### config.mk
export PLATFORM = ihp-sg13g2
export DESIGN_NAME = mem_stage_access_unit
export DESIGN_NICKNAME = d
export VERILOG_FILES = /design/src/rtl/lc3b_types.sv /design/src/rtl/mem_stage_access_unit_byte_lane_mux.sv /design/src/rtl/mem_stage_access_unit.sv
export SDC_FILE = /design/constraint.sdc
export NUM_CORES = 1
export LEC_CHECK = 0
export BUFFER_PORTS_ARGS = -buffer_cell sg13g2_buf_2
export CORE_MARGIN = 22
export CORE_UTILIZATION = 40
export CTS_CLUSTER_SIZE = 4
export DETAILED_ROUTE_END_ITERATION = 7
export PLACE_DENSITY = 0.74
export SLEW_MARGIN = 0
export SYNTH_ARGS = -nofsm -noshare
export SYNTH_HDL_FRONTEND = slang
export SYNTH_SLANG_ARGS = --single-unit
### constraint.sdc
create_clock -name clk -period 1 [get_ports clk]
set_input_delay 0.2 -clock clk [delete_from_list [all_inputs] [get_ports clk]]
set_output_delay 0.2 -clock clk [all_outputs]
set_load 0.05 [all_outputs]
### src/rtl/lc3b_types.sv
// rtl/lc3b_types.sv - shared LC-3b datapath types used by the MEM-stage access unit
// Purpose: bus word type, byte-enable type, MEM-stage FSM state enum and address helpers.
// Ports: none (package).
package lc3b_types;

    typedef logic [15:0] lc3b_word;
    typedef logic [1:0]  lc3b_byte_en;

    localparam lc3b_byte_en BE_WORD = 2'b11;
    localparam lc3b_byte_en BE_LO   = 2'b01;
    localparam lc3b_byte_en BE_HI   = 2'b10;
    localparam lc3b_byte_en BE_NONE = 2'b00;

    typedef enum logic [1:0] {
        IDLE   = 2'd0,
        PTR_RD = 2'd1,
        ACCESS = 2'd2,
        DONE   = 2'd3
    } lc3b_mem_state;

    // Word accesses always go to the even byte of the pair.
    function automatic lc3b_word word_align(input lc3b_word a);
        return {a[15:1], 1'b0};
    endfunction

endpackage

### src/rtl/mem_stage_access_unit_byte_lane_mux.sv
// rtl/mem_stage_access_unit_byte_lane_mux.sv - byte lane steering and enable generation
// Purpose: maps a target address plus word/byte flag onto memory address, lane
//          enables, replicated store data and zero-extended load data.
// Ports:
//   addr_i       target byte address
//   byte_op_i    1 = byte access, 0 = word access
//   store_data_i store source value
//   rdata_i      raw memory read data
//   addr_o       memory address (word-aligned for word accesses)
//   be_o         lane enables, [1] = high byte
//   wdata_o      memory write data (low byte replicated on byte stores)
//   load_o       load result (byte loads zero-extended; sign extension happens in WB)
module byte_lane_mux
    import lc3b_types::*;
(
    input  logic [15:0] addr_i,
    input  logic        byte_op_i,
    input  logic [15:0] store_data_i,
    input  logic [15:0] rdata_i,
    output logic [15:0] addr_o,
    output logic [1:0]  be_o,
    output logic [15:0] wdata_o,
    output logic [15:0] load_o
);

    always_comb begin
        addr_o  = word_align(addr_i);
        be_o    = BE_WORD;
        wdata_o = store_data_i;
        load_o  = rdata_i;
        if (byte_op_i) begin
            addr_o  = addr_i;
            be_o    = addr_i[0] ? BE_HI : BE_LO;
            // Replicate so the byte lands on whichever lane is enabled.
            wdata_o = {store_data_i[7:0], store_data_i[7:0]};
            load_o  = {8'h00, (addr_i[0] ? rdata_i[15:8] : rdata_i[7:0])};
        end
    end

endmodule

### src/rtl/mem_stage_access_unit.sv
// rtl/mem_stage_access_unit.sv - MEM-stage data-port controller for the pipelined LC-3b
// Purpose: runs the data-memory request/response handshake for loads/stores in
//          EX/MEM, sequences LDI/STI as pointer read + access, steers byte lanes,
//          and stalls the upstream pipeline until the access completes.
// Ports:
//   clk, rst_n                      clock, async active-low reset
//   mem_read_ex_mem/mem_write_ex_mem load/store request from EX/MEM
//   indirect, byte_op               LDI/STI and LDB/STB qualifiers
//   addr_in, store_data             effective address and store value
//   dmem_*                          data-memory request/response port
//   load_data                       last completed load result (held)
//   stall                           freeze IF/ID, ID/EX, EX/MEM, MEM/WB
//   timeout_err                     sticky wait-limit violation flag
module mem_stage_access_unit
    import lc3b_types::*;
#(
    parameter int WAIT_LIMIT = 255,
    parameter int CNT_W      = 8
) (
    input  logic        clk,
    input  logic        rst_n,
    input  logic        mem_read_ex_mem,
    input  logic        mem_write_ex_mem,
    input  logic        indirect,
    input  logic        byte_op,
    input  logic [15:0] addr_in,
    input  logic [15:0] store_data,
    output logic [15:0] dmem_address,
    output logic        dmem_read,
    output logic        dmem_write,
    output logic [1:0]  dmem_byte_enable,
    output logic [15:0] dmem_wdata,
    input  logic [15:0] dmem_rdata,
    input  logic        dmem_resp,
    output logic [15:0] load_data,
    output logic        stall,
    output logic        timeout_err
);

    lc3b_mem_state state_q, state_d;
    lc3b_word      ptr_q, ptr_d;
    lc3b_word      load_data_q, load_data_d;
    logic [CNT_W-1:0] cnt_q, cnt_d;
    logic          timeout_q, timeout_d;

    logic     req;
    logic     is_write;
    logic     last_wait;
    logic     stall_c;
    lc3b_word tgt;
    lc3b_word lane_addr;
    lc3b_byte_en lane_be;
    lc3b_word lane_wdata;
    lc3b_word lane_load;

    assign req       = mem_read_ex_mem | mem_write_ex_mem;
    // Store wins when both strobes are set.
    assign is_write  = mem_write_ex_mem;
    assign tgt       = indirect ? ptr_q : addr_in;
    // A cycle without resp at this count would be the WAIT_LIMIT-th miss.
    assign last_wait = (cnt_q == CNT_W'(WAIT_LIMIT - 1));

    byte_lane_mux u_lane (
        .addr_i       (tgt),
        .byte_op_i    (byte_op),
        .store_data_i (store_data),
        .rdata_i      (dmem_rdata),
        .addr_o       (lane_addr),
        .be_o         (lane_be),
        .wdata_o      (lane_wdata),
        .load_o       (lane_load)
    );

    always_ff @(posedge clk or negedge rst_n) begin
        if (!rst_n) begin
            state_q     <= IDLE;
            ptr_q       <= '0;
            load_data_q <= '0;
            cnt_q       <= '0;
            timeout_q   <= 1'b0;
        end else begin
            state_q     <= state_d;
            ptr_q       <= ptr_d;
            load_data_q <= load_data_d;
            cnt_q       <= cnt_d;
            timeout_q   <= timeout_d;
        end
    end

    always_comb begin
        state_d          = state_q;
        ptr_d            = ptr_q;
        load_data_d      = load_data_q;
        cnt_d            = cnt_q;
        timeout_d        = timeout_q;
        stall_c          = 1'b0;
        dmem_address     = '0;
        dmem_read        = 1'b0;
        dmem_write       = 1'b0;
        dmem_byte_enable = BE_NONE;
        dmem_wdata       = lane_wdata;

        unique case (state_q)
            IDLE: begin
                stall_c = req;
                cnt_d   = '0;
                if (req) begin
                    state_d = indirect ? PTR_RD : ACCESS;
                end
            end
            PTR_RD: begin
                stall_c          = 1'b1;
                dmem_read        = 1'b1;
                dmem_address     = word_align(addr_in);
                dmem_byte_enable = BE_WORD;
                if (dmem_resp) begin
                    ptr_d   = dmem_rdata;
                    cnt_d   = '0;
                    state_d = ACCESS;
                end else if (last_wait) begin
                    timeout_d = 1'b1;
                    cnt_d     = '0;
                    state_d   = DONE;
                end else begin
                    cnt_d = cnt_q + CNT_W'(1);
                end
            end
            ACCESS: begin
                stall_c          = 1'b1;
                dmem_address     = lane_addr;
                dmem_byte_enable = lane_be;
                dmem_write       = is_write;
                dmem_read        = ~is_write & mem_read_ex_mem;
                if (dmem_resp) begin
                    if (!is_write) begin
                        load_data_d = lane_load;
                    end
                    cnt_d   = '0;
                    state_d = DONE;
                end else if (last_wait) begin
                    // Abandoned load leaves load_data untouched.
                    timeout_d = 1'b1;
                    cnt_d     = '0;
                    state_d   = DONE;
                end else begin
                    cnt_d = cnt_q + CNT_W'(1);
                end
            end
            DONE: begin
                // One free cycle lets the pipeline advance past this instruction.
                cnt_d   = '0;
                state_d = IDLE;
            end
            default: begin
                state_d = IDLE;
            end
        endcase
    end

    // Stall is released as soon as reset is asserted, even with a request pending.
    assign stall       = stall_c & rst_n;
    assign load_data   = load_data_q;
    assign timeout_err = timeout_q;

endmodule

### ihp-sg13g2_excerpts/config.mk
# Excerpt of ihp-sg13g2/config.mk
# The design's config.mk overrides what is set with ?=.
export DONT_USE_CELLS += \
sg13g2_lgcp_1 \
sg13g2_sighold \
sg13g2_slgcp_1 \
sg13g2_dfrbp_2
export CORE_MARGIN ?= 17.5
export PLACE_DENSITY ?= 0.65
export MIN_ROUTING_LAYER    ?= Metal2
export MAX_ROUTING_LAYER    ?= Metal5
### ihp-sg13g2_excerpts/tech.lef
# Excerpt of ihp-sg13g2/lef/sg13g2_tech.lef
LAYER Metal2
  TYPE ROUTING ;
  DIRECTION VERTICAL ;
  PITCH 0.48 ;
  WIDTH 0.20 ;
END Metal2
LAYER Metal3
  TYPE ROUTING ;
  DIRECTION HORIZONTAL ;
  PITCH 0.42 ;
  WIDTH 0.20 ;
END Metal3
LAYER Metal4
  TYPE ROUTING ;
  DIRECTION VERTICAL ;
  PITCH 0.48 ;
  WIDTH 0.20 ;
END Metal4
LAYER Metal5
  TYPE ROUTING ;
  DIRECTION HORIZONTAL ;
  PITCH 0.42 ;
  WIDTH 0.20 ;
END Metal5
# Excerpt of ihp-sg13g2/lef/sg13g2_stdcell.lef
SITE CoreSite
  CLASS CORE ;
  SIZE 0.48 BY 3.78 ;
END CoreSite
### ihp-sg13g2_excerpts/setRC.tcl
# Excerpt of ihp-sg13g2/setRC.tcl
# kohm/um and pF/um, for estimates until the routed wires are extracted.
set_layer_rc -layer Metal2 -resistance 2.53519E-03 -capacitance 1.69121E-04
set_layer_rc -layer Metal3 -resistance 1.54329E-03 -capacitance 1.82832E-04
set_layer_rc -layer Metal4 -resistance 6.31424E-04 -capacitance 1.66454E-04
set_layer_rc -layer Metal5 -resistance 6.84051E-04 -capacitance 8.57431E-05
set_wire_rc -signal -resistance 2.07259E-03 -capacitance 1.73072E-04
set_wire_rc -clock -resistance 2.48603E-03 -capacitance 1.44812E-04
### ihp-sg13g2_excerpts/cells.lib
/* Excerpt of the cell library that the flow read, with its values unchanged. It holds, for a
   selection of cell families, the type with the most instances after synthesis. It also covers part
   of the worst setup path after synthesis. Some of that path's arcs have their delay table, in
   full. Where several tables fit an arc's edges, the slowest sets its delay; tables that set no
   delay on this path are left out. Everything else is left out. */
/* ihp-sg13g2/lib/sg13g2_stdcell_typ_1p20V_25C.lib */
library (sg13g2_stdcell_typ_1p20V_25C) {
  delay_model : table_lookup;
  capacitive_load_unit (1,pf);
  leakage_power_unit : "1pW";
  time_unit : "1ns";
  voltage_unit : "1V";
  nom_temperature : 25;
  nom_voltage : 1.2;
  operating_conditions (sg13g2_stdcell_typ_1p20V_25C) {
    process : 1;
    temperature : 25;
    voltage : 1.2;
  }
  lu_table_template (TIMING_DELAY_7x7ds1) {
    variable_1 : input_net_transition;
    variable_2 : total_output_net_capacitance;
  }
  cell (sg13g2_a22oi_1) {
    area : 10.8486;
    cell_leakage_power : 138.865;
    pin (Y) {
      direction : "output";
      function : "!((A1*A2)+(B1*B2))";
    }
    pin (A1) {
      direction : "input";
      capacitance : 0.00310361;
    }
    pin (A2) {
      direction : "input";
      capacitance : 0.00309569;
    }
    pin (B1) {
      direction : "input";
      capacitance : 0.00303787;
    }
    pin (B2) {
      direction : "input";
      capacitance : 0.00301539;
    }
  }
  cell (sg13g2_buf_2) {
    area : 9.072;
    pin (X) {
      direction : "output";
      function : "A";
      timing () {
        related_pin : "A";
        timing_sense : positive_unate;
        timing_type : combinational;
        cell_fall (TIMING_DELAY_7x7ds1) {
          index_1 ("0.0186, 0.0966, 0.174, 0.3294, 0.6408, 1.263, 2.5074");
          index_2 ("0.001, 0.0468, 0.078, 0.1296, 0.216, 0.36, 0.6");
          values ( \
            "0.0610477, 0.122568, 0.157706, 0.215185, 0.311077, 0.470558, 0.736255", \
            "0.0973287, 0.160149, 0.195372, 0.252816, 0.348678, 0.508213, 0.773823", \
            "0.121182, 0.185907, 0.221283, 0.278717, 0.374545, 0.533945, 0.799671", \
            "0.154834, 0.224317, 0.259635, 0.317004, 0.4127, 0.572011, 0.837483", \
            "0.200369, 0.278554, 0.314848, 0.371552, 0.466412, 0.625818, 0.890958", \
            "0.25536, 0.348347, 0.386094, 0.442896, 0.537948, 0.696205, 0.961124", \
            "0.323575, 0.436744, 0.478766, 0.539276, 0.635419, 0.794093, 1.05872" \
          );
        }
      }
    }
    pin (A) {
      direction : "input";
      capacitance : 0.00261926;
    }
  }
  cell (sg13g2_dfrbpq_1) {
    area : 48.9888;
    cell_leakage_power : 510.516;
    pin (Q) {
      direction : "output";
      function : "IQ";
    }
    pin (CLK) {
      direction : "input";
      capacitance : 0.00276968;
    }
    pin (D) {
      direction : "input";
      capacitance : 0.00141962;
    }
    pin (RESET_B) {
      direction : "input";
      capacitance : 0.00508666;
    }
    ff (IQ,IQN) {
      clear : "RESET_B'";
      clocked_on : "CLK";
      next_state : "D";
    }
  }
  cell (sg13g2_inv_1) {
    area : 5.4432;
    cell_leakage_power : 63.0032;
    pin (Y) {
      direction : "output";
      function : "!(A)";
    }
    pin (A) {
      direction : "input";
      capacitance : 0.00286745;
    }
  }
  cell (sg13g2_mux2_1) {
    area : 18.144;
    cell_leakage_power : 246.339;
    pin (X) {
      direction : "output";
      function : "(!S*A0)+(S*A1)";
      timing () {
        related_pin : "S";
        timing_sense : negative_unate;
        timing_type : combinational;
        when : "(A0 * !A1)";
        cell_fall (TIMING_DELAY_7x7ds1) {
          index_1 ("0.0186, 0.0966, 0.174, 0.3294, 0.6408, 1.263, 2.5074");
          index_2 ("0.001, 0.0234, 0.039, 0.0648, 0.108, 0.18, 0.3");
          values ( \
            "0.138607, 0.204684, 0.240811, 0.299048, 0.395457, 0.555442, 0.821987", \
            "0.171992, 0.237997, 0.274246, 0.332492, 0.428918, 0.58914, 0.855724", \
            "0.193266, 0.259153, 0.295551, 0.353757, 0.450214, 0.610351, 0.876965", \
            "0.223782, 0.289763, 0.326061, 0.384371, 0.480781, 0.640974, 0.90745", \
            "0.268417, 0.334422, 0.370815, 0.429111, 0.525507, 0.685743, 0.952196", \
            "0.330238, 0.396961, 0.433315, 0.491585, 0.588106, 0.748273, 1.01484", \
            "0.412935, 0.481315, 0.517845, 0.576458, 0.672935, 0.833431, 1.0999" \
          );
        }
      }
    }
    pin (A0) {
      direction : "input";
      capacitance : 0.00278055;
    }
    pin (A1) {
      direction : "input";
      capacitance : 0.00288461;
    }
    pin (S) {
      direction : "input";
      capacitance : 0.00505031;
    }
  }
  cell (sg13g2_nand2_1) {
    area : 7.2576;
    cell_leakage_power : 81.2456;
    pin (Y) {
      direction : "output";
      function : "!(A*B)";
    }
    pin (A) {
      direction : "input";
      capacitance : 0.00288593;
    }
    pin (B) {
      direction : "input";
      capacitance : 0.00297812;
    }
  }
  cell (sg13g2_o21ai_1) {
    area : 9.072;
    pin (Y) {
      direction : "output";
      function : "!((A1+A2)*B1)";
      timing () {
        related_pin : "A2";
        timing_sense : negative_unate;
        timing_type : combinational;
        cell_rise (TIMING_DELAY_7x7ds1) {
          index_1 ("0.0186, 0.0966, 0.174, 0.3294, 0.6408, 1.263, 2.5074");
          index_2 ("0.001, 0.0234, 0.039, 0.0648, 0.108, 0.18, 0.3");
          values ( \
            "0.0584838, 0.216364, 0.323736, 0.501108, 0.797254, 1.29094, 2.11355", \
            "0.0878974, 0.251992, 0.359716, 0.537206, 0.834034, 1.32767, 2.1505", \
            "0.108542, 0.286795, 0.394957, 0.572486, 0.869307, 1.3633, 2.186", \
            "0.138326, 0.351492, 0.466028, 0.646014, 0.942668, 1.43697, 2.25916", \
            "0.182284, 0.454787, 0.590403, 0.787454, 1.09313, 1.58775, 2.4096", \
            "0.246029, 0.602823, 0.773941, 1.01491, 1.36082, 1.8818, 2.7062", \
            "0.341258, 0.812032, 1.03885, 1.34698, 1.78162, 2.39048, 3.28783" \
          );
        }
      }
    }
    pin (A1) {
      direction : "input";
      capacitance : 0.00337155;
    }
    pin (A2) {
      direction : "input";
      capacitance : 0.0033406;
    }
    pin (B1) {
      direction : "input";
      capacitance : 0.00320963;
    }
  }
}
### Yosys cells after proc, flatten, opt, wreduce, memory -nomap -nowiden

Index checks and enable logic that the tools add are counted.

| cells by class | value |
|---|---|
| reduce and logical (&&, ||, !) cells | 6 |
| add/subtract/negate cells | 1 |
| equality and inequality tests | 5 |
| muxes and demuxes | 21 |
| bitwise logic cells | 5 |

Operators with widths:

| operator | number |
|---|---|
| $mux W16 | 3 |
| $pmux W16 S2 | 1 |
| $mux W8 | 3 |
| $pmux W8 S2 | 1 |
| $mux W2 | 7 |
| $add A8 B1 Y8 const B | 1 |
| $eq A8 B8 Y1 const B | 1 |
| $pmux W2 S4 | 1 |
| $reduce_and A3 Y1 | 2 |
| $eq A2 B2 Y1 const B | 2 |
| $pmux W1 S2 | 2 |
| $pmux W2 S2 | 1 |
| $reduce_or A2 Y1 | 2 |
| $and A1 B1 Y1 | 2 |
| $eq A2 B1 Y1 const B | 1 |
| $logic_not A2 Y1 | 1 |
| $mux W1 | 2 |
| $ne A2 B2 Y1 const B | 1 |
| $not A1 Y1 | 2 |
| $reduce_and A2 Y1 | 1 |
| $or A1 B1 Y1 | 1 |

| storage, ports and cells | value |
|---|---|
| flip-flop bits (word level) | 43 |
| logic and storage cells | 43 |
| output and inout bits | 54 |
| input port bits | 55 |

### Logic depth before layout (Yosys ltp)

| logic depth | value |
|---|---|
| word-level depth | 4 |
| mapped depth | 7 |
| mapped depth without buffers | 4 |

### Modules after synthesis

Synthesis repeated with hierarchy kept, for this count alone.

| second synthesis, totals | value |
|---|---|
| cell total of the unflattened synthesis | 251 |
| area, all modules | 4,675.1 um2 |

Modules (own cells, without submodules):

| module | times used | sequential area each (um2) | area an instance (um2) | cells each |
|---|---|---|---|---|
| mem_stage_access_unit | 1 | 2,106.5 | 4,036.5 | 198 |
| byte_lane_mux | 1 | 0.0 | 638.7 | 53 |

### Worst setup path after synthesis

Ideal clock, no wire load.

| timing path | value |
|---|---|
| kind | input-to-output |
| start | input port indirect |
| end | output port dmem_byte_enable[0] |
| path slack | -0.266 ns |
| path buffers | 2 |
| arrival | 1.066 ns |
| required time | 0.800 ns |
| cell stages on the path | 5 |
| path through | buf_4 -> mux2_1 -> and2_1 -> buf_2 -> o21ai_1 |

| between the ends | value |
|---|---|
| word-level cells in the longest chain between the ends | 4 |

RTL lines:

| what | RTL line | RTL |
|---|---|---|
| from (decl) | mem_stage_access_unit.sv:24 | `input logic indirect,` |
| $mux W16 | mem_stage_access_unit.sv:59 | `assign tgt = indirect ? ptr_q : addr_in;` |
| $mux W2 | mem_stage_access_unit_byte_lane_mux.sv:33 | `be_o = addr_i[0] ? BE_HI : BE_LO;` |
| $mux W2 | mem_stage_access_unit_byte_lane_mux.sv:31 | `if (byte_op_i) begin` |
| $pmux W2 S2 | mem_stage_access_unit.sv:103 | `unique case (state_q)` |
| to (decl) | mem_stage_access_unit.sv:31 | `output logic [1:0] dmem_byte_enable,` |

No other way between the ends.

### Worst setup path after layout

| timing path | value |
|---|---|
| start | register state_q[0] |
| end | output port dmem_address[0] |

| between the ends | value |
|---|---|
| word-level cells in the longest chain between the ends | 2 |
| elaborated cells on any way between the ends | 3 |
| classes of those cells | eq/ne: 2; mux: 1 |

RTL lines:

| what | RTL line | RTL |
|---|---|---|
| from (decl) | mem_stage_access_unit.sv:40 | `lc3b_mem_state state_q, state_d;` |
| from (signal assigned) | mem_stage_access_unit.sv:82 | `state_q <= state_d;` |
| $eq A2 B2 Y1 / $eq A2 B1 Y1 (equally long branches) | mem_stage_access_unit.sv:103 |  |
| $pmux W16 S2 * | mem_stage_access_unit.sv:103 |  |
| to (decl) | mem_stage_access_unit.sv:28 | `output logic [15:0] dmem_address,` |

Every way passes the cells marked *; elsewhere a longest branch is shown, timed or not.

### The excerpt's cells in the synthesized netlist

Cells by type:

| cell type | number | area (um2) |
|---|---|---|
| dfrbpq_1 | 43 | 2,106.5 |
| mux2_1 | 41 | 743.9 |
| nand2_1 | 31 | 225.0 |
| inv_1 | 29 | 157.9 |
| a22oi_1 | 23 | 249.5 |
| o21ai_1 | 18 | 163.3 |
| buf_2 | 4 | 36.3 |
| types not in the excerpt (18) | 74 | 698.5 |
| total | 263 | 4,380.9 |

### Worst setup path after synthesis, arc by arc

Ideal clock, no wire load.

| launch | value |
|---|---|
| kind | input-to-output |
| arrival at the input port | 0.2000 ns |

Arc by arc:

| cell type | pins | edge in and out | slew at the input (ns) | output load (pF) | cell delay (ns) |
|---|---|---|---|---|---|
| buf_4 | A->X | rise->rise | 0.0000 | 0.0431 | 0.0951 |
| mux2_1 | S->X | rise->fall | 0.0585 | 0.0085 | 0.1778 |
| and2_1 | B->X | fall->fall | 0.0508 | 0.0026 | 0.0803 |
| buf_2 | A->X | fall->fall | 0.0208 | 0.0272 | 0.0972 |
| o21ai_1 | A2->Y | fall->rise | 0.0536 | 0.0500 | 0.4156 |

| end of the path | value |
|---|---|
| arrival | 1.0660 ns |
| required time | 0.8000 ns |
| path slack | -0.2660 ns |

==> out/summary.txt <==
HP Class = input pin to flip-flop
share of cells above drive strength 1 = 0.4495
clock skew = 0.004184 ns
clk slew on worst S/H paths = 0.05 ns
Critical Path Max Stage Delay = 0.21 ns
WP data required = 0.80 ns
Sink Count = 43
pins over their slew limit = 0
row cnt = 27
initial drt markers = 165
gr ovfl total = 0
CP max stage cell = dfrbpq_2
core area = 10,630 um^2
Max VDD drop = 8519 uV
Syn Area/Cell = 16.66 um^2
Fin. Hold Viols = 0
IO Pins = 109
WP data arrival = 0.98 ns
Leak Pwr = 317.6 nW
CTS tree = built
WL/cell = 29.74 um
Slew headroom = 0.9168
fmax = 849.7 MHz
IO Port Bufs = 108
Worst Setup End Kind = output port
max-fanout violation count = 0
# DRC = 0
drt pass-1 iters = 4
Final GP Congestion = 0.6106
Critical Path Fanout Max = 5
# Taps = 0
most frequent cells in the layout = buf_2 (94), mux2_1 (41), dfrbpq_1 (41), buf_8 (37), nand2_1 (26)
vias per cell = 5.728
fin crit share = 1.177
post-synthesis cell count = 263
Initial Util = 0.4122
vias = 2,383
All-Layer GR Usage = 0.07397
Slew @ Worst Pin = 0.2085 ns
Metal4 wire length = 549 um
Syn Nets = 318
Cell Pwr Density = 1348 nW/um^2
dpl hpwl = 9.561 mm
DR WL Metal3 = 4.971 mm
Final setup viols = 51
Tmin final = 1.177 ns
vias in the first global route = 2,450
WL Metal2 = 6.830 mm
post-route antenna net violation count = 0
Top Layer Used = Metal5
Die H = 148.7 um
Max-Cap Viols = 0
clk buf depth = 2
P&R area growth vs syn = 50.02%
RSZ-0062 raised after global routing = yes
crit-path cells = buf_2 -> nand2b_1 -> buf_2 -> buf_1 -> nor2_2 -> buf_8
Clock Latency Late Sink = 0.23 ns
register bit total from synthesis = 43
Worst Setup Path Type = flip-flop to output port
status = finished with violations
Hold-fix buffers, CTS = 0
Most common cell on crit path = buf_2
Netlist cell types = 25
largest net degree at the start of global routing = 9
sequential area share after synthesis = 0.4808
most common cell after layout, fill and taps aside = buf_2
post-synthesis cell area = 4382 um^2
family with the most delay on the worst path = buffers and inverters
smallest hold slack = 0.1509 ns
critical path startpoint category = flip-flop
Die Area = 22,100 um^2
initial antenna violation count = 0
CTS buffer count = 9
Bufs and invs on worst path = 4
H-Tree Depth = 3
Overall Power = 8.860 mW
Ys Warns = 1
Net count, final = 468
final wirelength = 12.37 mm
failing checks = negative setup slack
Clock Tree Root = buf_4
Die Width = 148.7 um
# diodes = 0
first-pass GRT wire length = 17.58 mm
Setup WS post-layout = -0.1769 ns
==> power by group <==
| part | internal (mW) | switching [mW] | total [mW] |
|---|---|---|---|
| combinational | 2.14 | 2.48 | 4.62 |
| sequential | 3.22 | 0.267 | 3.49 |
| clock | 0.346 | 0.411 | 0.758 |
==> sequential cells by signal, summed over array words and instances (netlist names) <==
register,count
state_q,2
load_data,16
ptr_q,16
cnt_q,8
timeout_err,1
==> timing repair <==
action	in CTS	in global routing
setup buffers	6	3
gates resized for setup	75	31
pin swaps	23	27
endpoints found under the setup margin	33	60
==> cells in the mapped netlist <==
cell / number / area (um^2)
a22oi_1: 23 / 249.5
or2_1: 3 / 27.22
nor2_1: 6 / 43.55
a21o_1: 2 / 25.40
nor3_1: 4 / 36.29
nor2b_1: 3 / 27.22
and4_1: 1 / 14.52
nand2b_1: 4 / 36.29
inv_1: 29 / 157.9
nand4_1: 1 / 10.89
buf_2: 4 / 36.29
a221oi_1: 1 / 14.52
buf_4: 5 / 72.58
buf_1: 13 / 94.35
dfrbpq_1: 43 / 2107
mux2_1: 41 / 743.9
nand3b_1: 2 / 25.40
nand2_1: 31 / 225.0
o21ai_1: 18 / 163.3
a21oi_1: 20 / 181.4
nor4_1: 1 / 10.89
nor2b_2: 1 / 12.70
and2_1: 3 / 27.22
nand3_1: 3 / 27.22
nand2_2: 1 / 10.89
==> path summary, 6_finish.rpt <==
kind / endpoint / slack, ns / startpoint / cells past startpoint
worst max-delay path: dmem_address[0] / -0.18 / state_q[0]$_DFFE_PN0P_ / 6
worst min-delay path: load_data[5]$_DFFE_PN0P_ / 0.15 / dmem_rdata[5] / 3
worst max register to register: load_data[12]$_DFFE_PN0P_ / -0.12 / state_q[1]$_DFFE_PN0P_ / 8
worst min register to register: timeout_err$_DFFE_PN0P_ / 0.29 / timeout_err$_DFFE_PN0P_ / 1
max in group asynchronous: ptr_q[0]$_DFFE_PN0P_ / 0.42 / rst_n / 3
min in group asynchronous: state_q[0]$_DFFE_PN0P_ / 0.33 / rst_n / 2
==> final cells by class <==
class | count | area, um^2
Timing Repair Buffer | 161 | 2087
Inverter | 29 | 177.8
Clock inverter | 5 | 27.22
Multi-Input combinational cell | 169 | 2041
Sequential cell | 43 | 2110
Fill cell | 531 | 4057
Clock buffer | 9 | 130.6
==> cells by family (layout without fill, tap and decap cells) <==
family | count (synthesis) | count (layout) | share of synthesized area
buffers and inverters | 51 | 204 | 0.08242
AOI/OAI and AO/OA | 64 | 64 | 0.1448
and+or+nand+nor | 64 | 64 | 0.1222
muxes | 41 | 41 | 0.1698
DFF | 43 | 43 | 0.4808
==> layer usage <==
layer | up-vias | track usage
Metal2 | 1063 | 0.2002
Metal5 | - | 0
Metal3 | 82 | 0.1073
Metal4 | 2 | 0
Metal1 | 1236 | -
==> per-stage QoR <==
stage | setup WS (ns) | utilization | setup TNS (ns) | cell area (um^2) | std cells
final | -0.1769 | 0.6184 | -4.273 | 6574 | 416
after global routing | -0.2555 | 0.6184 | -7.615 | 6574 | 416
after CTS | -0.1674 | 0.5928 | -3.815 | 6301 | 413
after detailed placement | -0.1063 | 0.5265 | -1.693 | 5597 | 393
after global placement | -0.07391 | 0.5265 | -0.9090 | 5597 | 393
after floorplan | -0.1983 | - | -0.6003 | 4458 | 263
==> worst min-delay path, cell delays in order <==
cell and delay, ns:
buf_2 0.06, nand2_1 0.04, a22oi_1 0.05
(Power assumes the default switching activity.)
